--- src/rtl/fifo_umbral.sv ---
// Circular-buffer FIFO with programmable almost-full/almost-empty thresholds and sticky error flag.
// Optional macro FIFO_UMBRAL_ERRCNT_EN adds a saturating over/underflow event counter (err_count).
module fifo_umbral #(
  parameter int DATA_WIDTH = 6,
  parameter int ADDR_WIDTH = 3
) (
  input  logic                  clk,
  input  logic                  reset,
  input  logic                  init,
  input  logic [ADDR_WIDTH-1:0] umbral_alto,
  input  logic [ADDR_WIDTH-1:0] umbral_bajo,
  input  logic                  push,
  input  logic [DATA_WIDTH-1:0] data_in,
  input  logic                  pop,
  output logic [DATA_WIDTH-1:0] data_out,
  output logic                  valid_out,
  output logic                  fifo_empty,
  output logic                  fifo_full,
  output logic                  almost_empty,
  output logic                  almost_full,
  output logic                  fifo_error,
  output logic [ADDR_WIDTH:0]   count
`ifdef FIFO_UMBRAL_ERRCNT_EN
  ,
  output logic [7:0]            err_count
`endif
);

  localparam int                  DEPTH   = 1 << ADDR_WIDTH;
  localparam logic [ADDR_WIDTH-1:0] PTR_ONE = ADDR_WIDTH'(1);
  localparam logic [ADDR_WIDTH:0]   CNT_ONE = (ADDR_WIDTH+1)'(1);

  logic [DEPTH-1:0][DATA_WIDTH-1:0] mem;
  logic [ADDR_WIDTH-1:0]            wr_ptr, rd_ptr;
  logic [ADDR_WIDTH-1:0]            alto_reg, bajo_reg;
  logic [ADDR_WIDTH:0]              count_nxt;
  logic                             do_push, do_pop, err_event;

  assign fifo_empty   = (count == '0);
  assign fifo_full    = (count == (ADDR_WIDTH+1)'(DEPTH));
  assign almost_full  = (count >= {1'b0, alto_reg});
  assign almost_empty = (count <= {1'b0, bajo_reg});

  // A pop frees the slot being written, so push at full is legal with a pop.
  assign do_pop    = pop && !fifo_empty;
  assign do_push   = push && (!fifo_full || pop);
  assign err_event = (push && !pop && fifo_full) || (pop && fifo_empty);

  always_comb begin
    count_nxt = count;
    case ({do_push, do_pop})
      2'b10:   count_nxt = count + CNT_ONE;
      2'b01:   count_nxt = count - CNT_ONE;
      default: count_nxt = count;
    endcase
  end

  // Storage has no reset; contents are meaningless until written.
  always_ff @(posedge clk) begin
    if (do_push && !reset) mem[wr_ptr] <= data_in;
  end

  always_ff @(posedge clk) begin
    if (reset) begin
      wr_ptr     <= '0;
      rd_ptr     <= '0;
      count      <= '0;
      data_out   <= '0;
      valid_out  <= 1'b0;
      fifo_error <= 1'b0;
      alto_reg   <= ADDR_WIDTH'(DEPTH-1);
      bajo_reg   <= ADDR_WIDTH'(1);
    end else begin
      valid_out <= do_pop;
      if (do_pop) begin
        data_out <= mem[rd_ptr];
        rd_ptr   <= rd_ptr + PTR_ONE;
      end
      if (do_push) wr_ptr <= wr_ptr + PTR_ONE;
      count <= count_nxt;
      if (init) begin
        alto_reg   <= umbral_alto;
        bajo_reg   <= umbral_bajo;
        fifo_error <= err_event;
      end else if (err_event) begin
        fifo_error <= 1'b1;
      end
    end
  end

`ifdef FIFO_UMBRAL_ERRCNT_EN
  // Mirrors fifo_error: init clears, but an error in the same cycle still counts.
  always_ff @(posedge clk) begin
    if (reset)                               err_count <= '0;
    else if (init)                           err_count <= err_event ? 8'd1 : 8'd0;
    else if (err_event && err_count != 8'hFF) err_count <= err_count + 8'd1;
  end
`endif

endmodule
--- config.mk ---
export PLATFORM = asap7
export DESIGN_NAME = fifo_umbral
export DESIGN_NICKNAME = d
export VERILOG_FILES = /design/src/rtl/fifo_umbral.sv
export SDC_FILE = /design/constraint.sdc
export NUM_CORES = 1
export LEC_CHECK = 0
export BUFFER_PORTS_ARGS = -buffer_cell BUFx4_ASAP7_75t_R
export CORE_ASPECT_RATIO = 1.1
export CORE_MARGIN = 1.2
export CORE_UTILIZATION = 60
export CORNER = BC
export CTS_BUF_LIST = BUFx16f_ASAP7_75t_R
export CTS_CLUSTER_DIAMETER = 8
export CTS_CLUSTER_SIZE = 20
export DETAILED_ROUTE_END_ITERATION = 10
export PLACE_DENSITY_LB_ADDON = 0.25
export SLEW_MARGIN = 20
export SYNTH_ARGS = -nofsm -noshare
export SYNTH_HDL_FRONTEND = slang
export SYNTH_SLANG_ARGS = --single-unit
--- constraint.sdc ---
# times in ps, capacitances in fF
create_clock -name clk -period 240 [get_ports clk]
set_clock_uncertainty 5 [all_clocks]
set_input_delay 12 -clock clk [delete_from_list [all_inputs] [get_ports clk]]
set_output_delay 12 -clock clk [all_outputs]
set_load 1 [all_outputs]
==> results of run 1 <==
worst max-delay path, stage by stage (launching register included):
cell	delay, ps
DFFHQNx1	54
NAND3x2	18
OA211x2	33
FAx1	18
INVx1	14
OR4x1	32
OA211x2	28
AO21x1	16
kinds of logic (layout without fill, tap and decap cells):
group,after synthesis,in the layout,share of synthesized area (%)
simple gates,145,145,25.0
compound gates,108,108,21.3
buf+inv,105,130,11.7
flops,72,72,40.2
xor+xnor,4,4,1.23
fa+ha+maj,2,2,0.641
routing by layer:
metal  track usage [%]  vias to the layer above  part of all wire [%]  wire length, um
M1                   -                     1484                     -                -
M7                   0                        -                     0                0
M2                20.1                     2018                    38              377
M5                2.09                        0                   1.9               19
M6                   0                        0                     0                0
M4                2.31                       18                   9.9               97
M3                18.5                      229                    50              487
worst paths after layout:
kind | start | endpoint | depth (start not counted)
worst max register to register | count[1] | count[2] | 7
worst min register to register | mem[10] | mem[10] | 2
worst max-delay path | count[1] | count[2] | 7
worst min-delay path | data_in[2] | mem[26] | 3
synthesized netlist by cell type, types with 2 or more instances:
library cell  count
OA21x2            4
AO32x1            6
BUFx3             3
OA211x2          33
NOR2x1           11
BUFx6f            4
AO31x2            2
OAI21x1           2
XNOR2x2           3
OR4x1             3
AOI21x1           2
DFFHQNx1         72
AND2x2            7
OR3x1            13
AO21x1           55
AND3x1           56
BUFx4f            4
AO21x2            3
NAND2x1          40
OR2x2            10
BUFx2            23
INVx1            70
cell type report:
class / instances / area (sq um) / share of cell area, %
Multi-Input combinational cell: 259 / 25.2 / 42.7
Tap cell: 70 / 2.04 / 3.46
Sequential cell: 72 / 21.0 / 35.6
Clock buffer: 9 / 2.89 / 4.90
Clock inverter: 7 / 0.481 / 0.816
Inverter: 71 / 3.12 / 5.29
Timing Repair Buffer: 43 / 4.24 / 7.20
stage by stage:
stage / utilization [%] / power, mW / cell area, sq um / setup WS (ps) / instances
floorplan: - / 1.23 / 52.3 / 14.6 / 436
global placement: 66.1 / 1.30 / 55.4 / 21.1 / 512
detailed placement: 66.1 / 1.31 / 55.4 / 16.3 / 512
CTS: 70.4 / 1.86 / 58.9 / 17.5 / 531
global route: 70.4 / 1.91 / 58.9 / 10.7 / 531
finish: 70.4 / 1.86 / 58.9 / 16.6 / 531
power by group:
group	internal, mW	switching [mW]	total (mW)
clock	0.352	0.208	0.560
sequential	0.611	0.0587	0.670
combinational	0.327	0.307	0.633
==> results.sh, run 1 <==
export IMPL_num_vias=3749
export IMPL_die_y_um=12.2
export IMPL_maxCapViolCount=0
export IMPL_clk_path_buf_depth=2
export IMPL_relSlewSlack_pct=72.8
export IMPL_drt_iter0_markers=111
export IMPL_fillers=427
export IMPL_async_flop_share_pct=0
export IMPL_coreArea_sq_um=83.7
export IMPL_status="completed"
export IMPL_dpl_hpwl_um=677
export IMPL_drt_wl_total_um=981
export IMPL_route_antenna_remaining_nets=0
export IMPL_via_per_inst=7.06
export IMPL_start_util_pct=62.5
export IMPL_critPathKind="reg -> reg"
export IMPL_track_usage_pct=8.88
export IMPL_start_kind="register"
export IMPL_critPathMaxFanout=8
export IMPL_port_buffers=32
export IMPL_timing_hold_ws_ps=2.07
export IMPL_htreeDepth=3
export IMPL_synth_area_top_cells="DFFHQNx1 40%, AND3x1 9.4%, AO21x1 9.2%"
export IMPL_gp_routability_congestion=0.532
export IMPL_die_area_sq_um=138
export IMPL_r2r_slack_ps=17
export IMPL_ys_flop_type="DFFHQNx1"
export IMPL_fin_setup_tns_ps=0
export IMPL_final_cell_mix="72 x DFFHQNx1, 71 x INVx1, 56 x AND3x1, 55 x AO21x1, 40 x NAND2x1"
export IMPL_diodes=0
export IMPL_cp_end_kind="register"
export IMPL_rows=35
export IMPL_crit_arrival_ps=250
export IMPL_drc_errors=0
export IMPL_clock_latency_ps=37
export IMPL_setup_viol=0
export IMPL_synth_cell_area_sq_um=52.3
export IMPL_ys_ff_latch=72
export IMPL_cts_tree="done"
export IMPL_die_x_um=11.3
export IMPL_syn_to_final_growth_pct=12.7
export IMPL_yosys_warnings=1
export IMPL_grt_pass1_wl_um=1600
export IMPL_synth_largest_area_cell="DFFHQNx1"
export IMPL_grt_pass1_vias=3445
export IMPL_io_pins=33
export IMPL_reg_top3="mem (48), data_out (6), count (4)"
export IMPL_required_ps=267
export IMPL_yosysUniqueCellTypes=32
export IMPL_synth_net_count=454
export IMPL_cts_num_sinks=72
export IMPL_wl_per_cell_um=1.85
export IMPL_finalHoldViolations=0
export IMPL_rsz0062_at_grt="false"
export IMPL_largest_reg_flops=48
export IMPL_timing_final_crit_share_pct=93.1
export IMPL_min_path_type="in -> reg"
export IMPL_p_per_area_nw_per_um2=31600
export IMPL_netlist_instances=436
export IMPL_cts_resized=0
export IMPL_fmax_mhz=4480
export IMPL_syn_area_per_cell_sq_um=0.120
export IMPL_final_common_cell="DFFHQNx1"
export IMPL_cts_root_buf="BUFx16f"
export IMPL_grt_max_degree=52
export IMPL_yosysSeqAreaShare_pct=40.2
export IMPL_fin_nets=474
export IMPL_numCtsBuffers=9
export IMPL_period_minus_slack_ps=223
export IMPL_clkTransAtPathRegs_ps=10
export IMPL_largest_register="mem"
export IMPL_tightest_slew_ps=87.0
export IMPL_grt_overflow_total=0
export IMPL_drv_slew=0
export IMPL_postCtsHoldBufs=3
export IMPL_p_leak_nw=39.1
export IMPL_peakVddDrop_v=0.0109
export IMPL_first_pass_iters=2
export IMPL_drive_above_1_share_pct=27.1
export IMPL_synth_top_area_share_pct=40.2
export IMPL_cts_setup_buffers=0
Power figures use the tool's default switching activity.
==> run 2: changes to the inputs <==
REMOVE_ABC_BUFFERS = 1   (was default)
==> run 2 against run 1 <==
  * Global-route usage shrank 0.23 points
  * Critical path depth is the same
  * Worst hold slack lost 0.33 ps
  * Final area grew 0.96%
  * Clock-buffer cell count grew 2
  * Non-clock buffer count is the same
  * Maximum frequency shrank 2.3%
  * Critical path type unchanged
  * Largest cell class unchanged
  * Largest power group unchanged
==> results.sh, run 2 (synthesis gave the netlist of run 1 again) <==
export IMPL_drt_iter0_markers=93
export IMPL_sw_frac_of_total_pct=29.9
export IMPL_required_ps=266
export IMPL_drt_wl_total_um=946
export IMPL_clkTransAtPathRegs_ps=9
export IMPL_path_common_cell="OA211x2"
export IMPL_fmax_mhz=4370
export IMPL_track_usage_pct=8.65
export IMPL_crit_slowest_cell="DFFHQNx1"
export IMPL_htreeDepth=3
export IMPL_p_sw_mw=0.581
export IMPL_maxCapViolCount=0
export IMPL_clock_power_share_pct=33.1
export IMPL_seqPwrFrac_pct=34.5
export IMPL_drive_above_1_share_pct=27.3
export IMPL_port_buffers=32
export IMPL_grt_pass1_wl_um=1560
export IMPL_pwr_share_comb_pct=32.5
export IMPL_final_cell_mix="72 x DFFHQNx1, 70 x INVx1, 56 x AND3x1, 55 x AO21x1, 40 x NAND2x1"
export IMPL_cp_top_family="compound AO/OA/AOI/OAI gates"
export IMPL_status="completed"
export IMPL_m2_length_um=361
export IMPL_cp_num_buf_inv=1
export IMPL_placed_cells=512
export IMPL_io_pins=33
export IMPL_timing_final_crit_share_pct=95.3
export IMPL_drv_slew=0
export IMPL_setup_viol=0
export IMPL_relSlewSlack_pct=73.3
export IMPL_grt_max_degree=52
export IMPL_wl_per_cell_um=1.78
export IMPL_wl_m4_um=107
export IMPL_critPathMaxStageDelay_ps=55
export IMPL_critPathKind="reg -> reg"
export IMPL_drc_errors=0
export IMPL_largest_register="mem"
export IMPL_clk_path_buf_depth=2
export IMPL_fin_setup_tns_ps=0
export IMPL_die_area_sq_um=138
export IMPL_grt_overflow_total=0
export IMPL_dpl_hpwl_um=668
export IMPL_cp_end_kind="register"
export IMPL_cts_setup_buffers=0
export IMPL_cts_num_sinks=72
export IMPL_min_path_type="in -> reg"
export IMPL_largest_reg_flops=48
export IMPL_cts_root_buf="BUFx16f"
export IMPL_coreArea_sq_um=83.7
export IMPL_final_cells=531
export IMPL_final_common_cell="DFFHQNx1"
export IMPL_fin_nets=474
export IMPL_first_pass_iters=4
export IMPL_tightest_slew_ps=85.5
export IMPL_grt_pass1_vias=3419
export IMPL_num_vias=3696
export IMPL_die_x_um=11.3
export IMPL_rows=35
export IMPL_via_per_inst=6.96
export IMPL_syn_to_final_growth_pct=13.8
export IMPL_cts_tree="done"
export IMPL_critPathMaxFanout=8
export IMPL_rsz0062_at_grt="false"
export IMPL_r2r_slack_ps=11
export IMPL_reg_top3="mem (48), data_out (6), count (4)"
export IMPL_crit_path_cell_trace="NAND3x2, OA211x2, FAx1, INVx1, OR4x1, OA211x2, AO21x1"
export IMPL_m3_wirelength_um=455
export IMPL_peakVddDrop_v=0.0101
export IMPL_period_minus_slack_ps=229
export IMPL_route_antenna_remaining_nets=0
export IMPL_start_util_pct=62.5
export IMPL_gp_routability_congestion=0.570
export IMPL_numCtsBuffers=9
export IMPL_die_y_um=12.2
export IMPL_diodes=0
export IMPL_start_kind="register"
export IMPL_p_leak_nw=39.8
export IMPL_p_per_area_nw_per_um2=32700
export IMPL_clock_latency_ps=38
export IMPL_p_int_mw=1.36
export IMPL_finalHoldViolations=0
export IMPL_crit_arrival_ps=254
run 2: changes by cell type in the layout (fill, tap and decap cells not counted), sizes merged:
cell  change
BUF       +2
INV       -2
run 2: area by class of cell:
cell class	count	area (sq um)
sequential	72	21.0
fill	429	24.2
tap	70	2.04
clock buffer	11	3.53
timing repair buffer	43	4.24
clock inverter	5	0.408
inverter	71	3.12
multi-input combinational	259	25.2
run 2: per-stage QoR:
step / power, mW / hold WS (ps) / area (sq um) / setup WS, ps / utilization (%)
CTS: 1.94 / 1.33 / 59.5 / 13.7 / 71.1
floorplan: 1.18 / 6.44 / 49.3 / -8.97 / -
finish: 1.95 / 1.74 / 59.5 / 11.3 / 71.1
global placement: 1.30 / 34.9 / 55.4 / 21.1 / 66.1
detailed placement: 1.30 / 35.0 / 55.4 / 14.3 / 66.1
global route: 1.99 / 0.510 / 59.5 / 8.24 / 71.1
run 2: timing repair:
action | CTS | global route
hold buffers | 3 | 0
gates resized for setup | 0 | 0
hold endpoints to repair | 3 | 0
run 2: routing by layer:
metal	part of all wire, %	GRT usage (%)	vias up
M7	0	0	-
M6	0	0	0
M5	2.3	2.84	0
M4	11	1.84	19
M3	48	16.9	253
M2	38	20.5	1940
M1	-	-	1484
run 2: power groups by stage:
| stage | clock, mW | sequential (mW) | combinational (mW) |
|---|---|---|---|
| global route | 0.661 | 0.675 | 0.657 |
| global placement | 0 | 0.680 | 0.616 |
| CTS | 0.646 | 0.671 | 0.627 |
| finish | 0.643 | 0.671 | 0.631 |
| floorplan | 0 | 0.730 | 0.451 |
| detailed placement | 0 | 0.682 | 0.620 |
run 2: path summary, 6_finish.rpt:
path                            startpoint        to  depth (start not counted)
worst min register to register     mem[44]   mem[44]                          2
worst max-delay path              count[1]  count[2]                          7
worst max register to register    count[1]  count[2]                          7
worst min-delay path            data_in[2]   mem[26]                          3
run 2: tightest hold or removal path, cell delays in order:
cell and delay [ps]:
BUFx4 19, AND3x1 12, AO21x1 12
==> run 3: changes to the inputs <==
ABC_CLOCK_PERIOD_IN_PS = 240   (was default)
CORE_UTILIZATION = 62   (was 60)
CTS_BUF_LIST = BUFx2_ASAP7_75t_R   (was BUFx16f_ASAP7_75t_R)
==> run 3 against run 2 <==
  * Largest power group unchanged
  * Clock-buffer cell count is 1 lower
  * Flip-flop and latch count did not move
  * Final area decreased by 2.2%
  * Global-route usage is 0.48 points higher
  * Maximum frequency down 1.0%
  * Largest cell class unchanged
==> results.sh, run 3 (synthesis gave the netlist of run 1 again) <==
export IMPL_clk_path_buf_depth=2
export IMPL_crit_path_cell_trace="INVx1, AO22x1, AO21x1, AOI21x1, BUFx4"
export IMPL_timing_hold_ws_ps=2.81
export IMPL_grt_pass1_wl_um=1610
export IMPL_rows=35
export IMPL_stdcell_area_sq_um=58.2
export IMPL_tightest_slew_ps=87.3
export IMPL_reg_top3="mem (48), data_out (6), count (4)"
export IMPL_r2r_slack_ps=19
export IMPL_required_ps=223
export IMPL_drt_iter0_markers=67
export IMPL_critPathMaxFanout=6
export IMPL_io_pins=33
export IMPL_peakVddDrop_v=0.00868
export IMPL_m2_length_um=369
export IMPL_drv_slew=0
export IMPL_drive_above_1_share_pct=30.4
export IMPL_track_usage_pct=9.13
export IMPL_cts_root_buf="BUFx2"
export IMPL_m3_wirelength_um=489
export IMPL_critPathKind="reg -> out"
export IMPL_grt_max_degree=52
export IMPL_clkTransAtPathRegs_ps=27
export IMPL_drt_wl_total_um=985
export IMPL_grt_pass1_vias=3391
export IMPL_route_antenna_remaining_nets=0
export IMPL_cts_num_sinks=72
export IMPL_first_pass_iters=3
export IMPL_clock_latency_ps=46
export IMPL_cts_resized=0
export IMPL_die_x_um=11.2
export IMPL_coreArea_sq_um=82.2
export IMPL_p_leak_nw=37.6
export IMPL_largest_reg_flops=48
export IMPL_htreeDepth=3
export IMPL_start_util_pct=63.6
export IMPL_die_y_um=12.0
export IMPL_dpl_hpwl_um=672
export IMPL_timing_final_crit_share_pct=96.2
export IMPL_status="completed"
export IMPL_via_per_inst=6.78
export IMPL_maxCapViolCount=0
export IMPL_diodes=0
export IMPL_gp_routability_congestion=0.550
export IMPL_start_kind="register"
export IMPL_min_path_type="in -> reg"
export IMPL_dpl_cell_area_sq_um=55.4
export IMPL_port_buffers=32
export IMPL_drc_errors=0
export IMPL_crit_slowest_cell="DFFHQNx1"
export IMPL_critPathMaxStageDelay_ps=59
export IMPL_period_minus_slack_ps=231
export IMPL_postLayoutCoreUtil_pct=70.8
export IMPL_fmax_mhz=4330
export IMPL_crit_arrival_ps=214
export IMPL_finalHoldViolations=0
export IMPL_grt_overflow_total=0
export IMPL_p_per_area_nw_per_um2=26300
export IMPL_wl_per_cell_um=1.79
export IMPL_syn_to_final_growth_pct=11.3
export IMPL_rsz0062_at_grt="false"
export IMPL_cp_end_kind="primary output"
export IMPL_fin_nets=494
export IMPL_final_cell_mix="72 x DFFHQNx1, 70 x INVx1, 56 x AND3x1, 55 x AO21x1, 40 x NAND2x1"
export IMPL_die_area_sq_um=134
export IMPL_largest_register="mem"
export IMPL_relSlewSlack_pct=72.7
export IMPL_num_vias=3734
export IMPL_final_common_cell="DFFHQNx1"
export IMPL_setup_viol=0
export IMPL_numCtsBuffers=9
export IMPL_cts_tree="done"
export IMPL_wl_m4_um=108
[run 3: power by group]
group	internal (mW)	leakage (nW)	total (mW)	switching, mW
registers	0.603	11.5	0.663	0.0596
logic	0.332	25.4	0.637	0.306
clock network	0.0675	0.712	0.231	0.164
[run 3: final cells by class]
class	instances	area [sq um]
Timing Repair Buffer	63	5.70
Multi-Input combinational cell	259	25.2
Clock inverter	6	0.423
Tap cell	70	2.04
Clock buffer	10	0.729
Inverter	71	3.12
Sequential cell	72	21.0
Fill cell	440	24.0
[run 3: critical path, delay by kind of cell (launching register included)]
kind | cells | cell delay [ps]
AO/OA/AOI/OAI | 3 | 59
flip-flops | 1 | 59
buffers and inverters | 2 | 49
[run 3: through the flow]
stage	total power, mW	setup TNS, ps	setup WS (ps)	cells
2_1_floorplan	1.18	-48.7	-8.97	402
3_3_place_gp	1.30	0	20.6	512
3_5_place_dp	1.31	0	16.6	512
4_1_cts	1.53	0	10.4	549
5_1_grt	1.58	0	3.14	551
6_report	1.53	0	9.01	551
[run 3: worst paths after layout]
check | startpoint | end | cells past startpoint
setup / recovery | count[1] | almost_empty | 5
hold / removal | data_in[5] | mem[29] | 4
setup reg to reg | count[1] | count[2] | 7
hold reg to reg | mem[31] | mem[31] | 2
[run 3: routing by layer]
metal | vias up | part of all wire (%) | global-route usage [%]
M7 | - | 0 | 0
M6 | 0 | 0 | 0
M5 | 0 | 1.6 | 2.48
M4 | 15 | 11 | 2.20
M3 | 220 | 50 | 18.1
M2 | 1975 | 37 | 21.6
M1 | 1524 | - | -
[run 3: timing repair]
| action | CTS | global route |
|---|---|---|
| endpoints found under the hold margin | 63 | 4 |
| setup buffers | 0 | 0 |
| setup endpoints to repair | 0 | 0 |
| hold buffers | 21 | 2 |
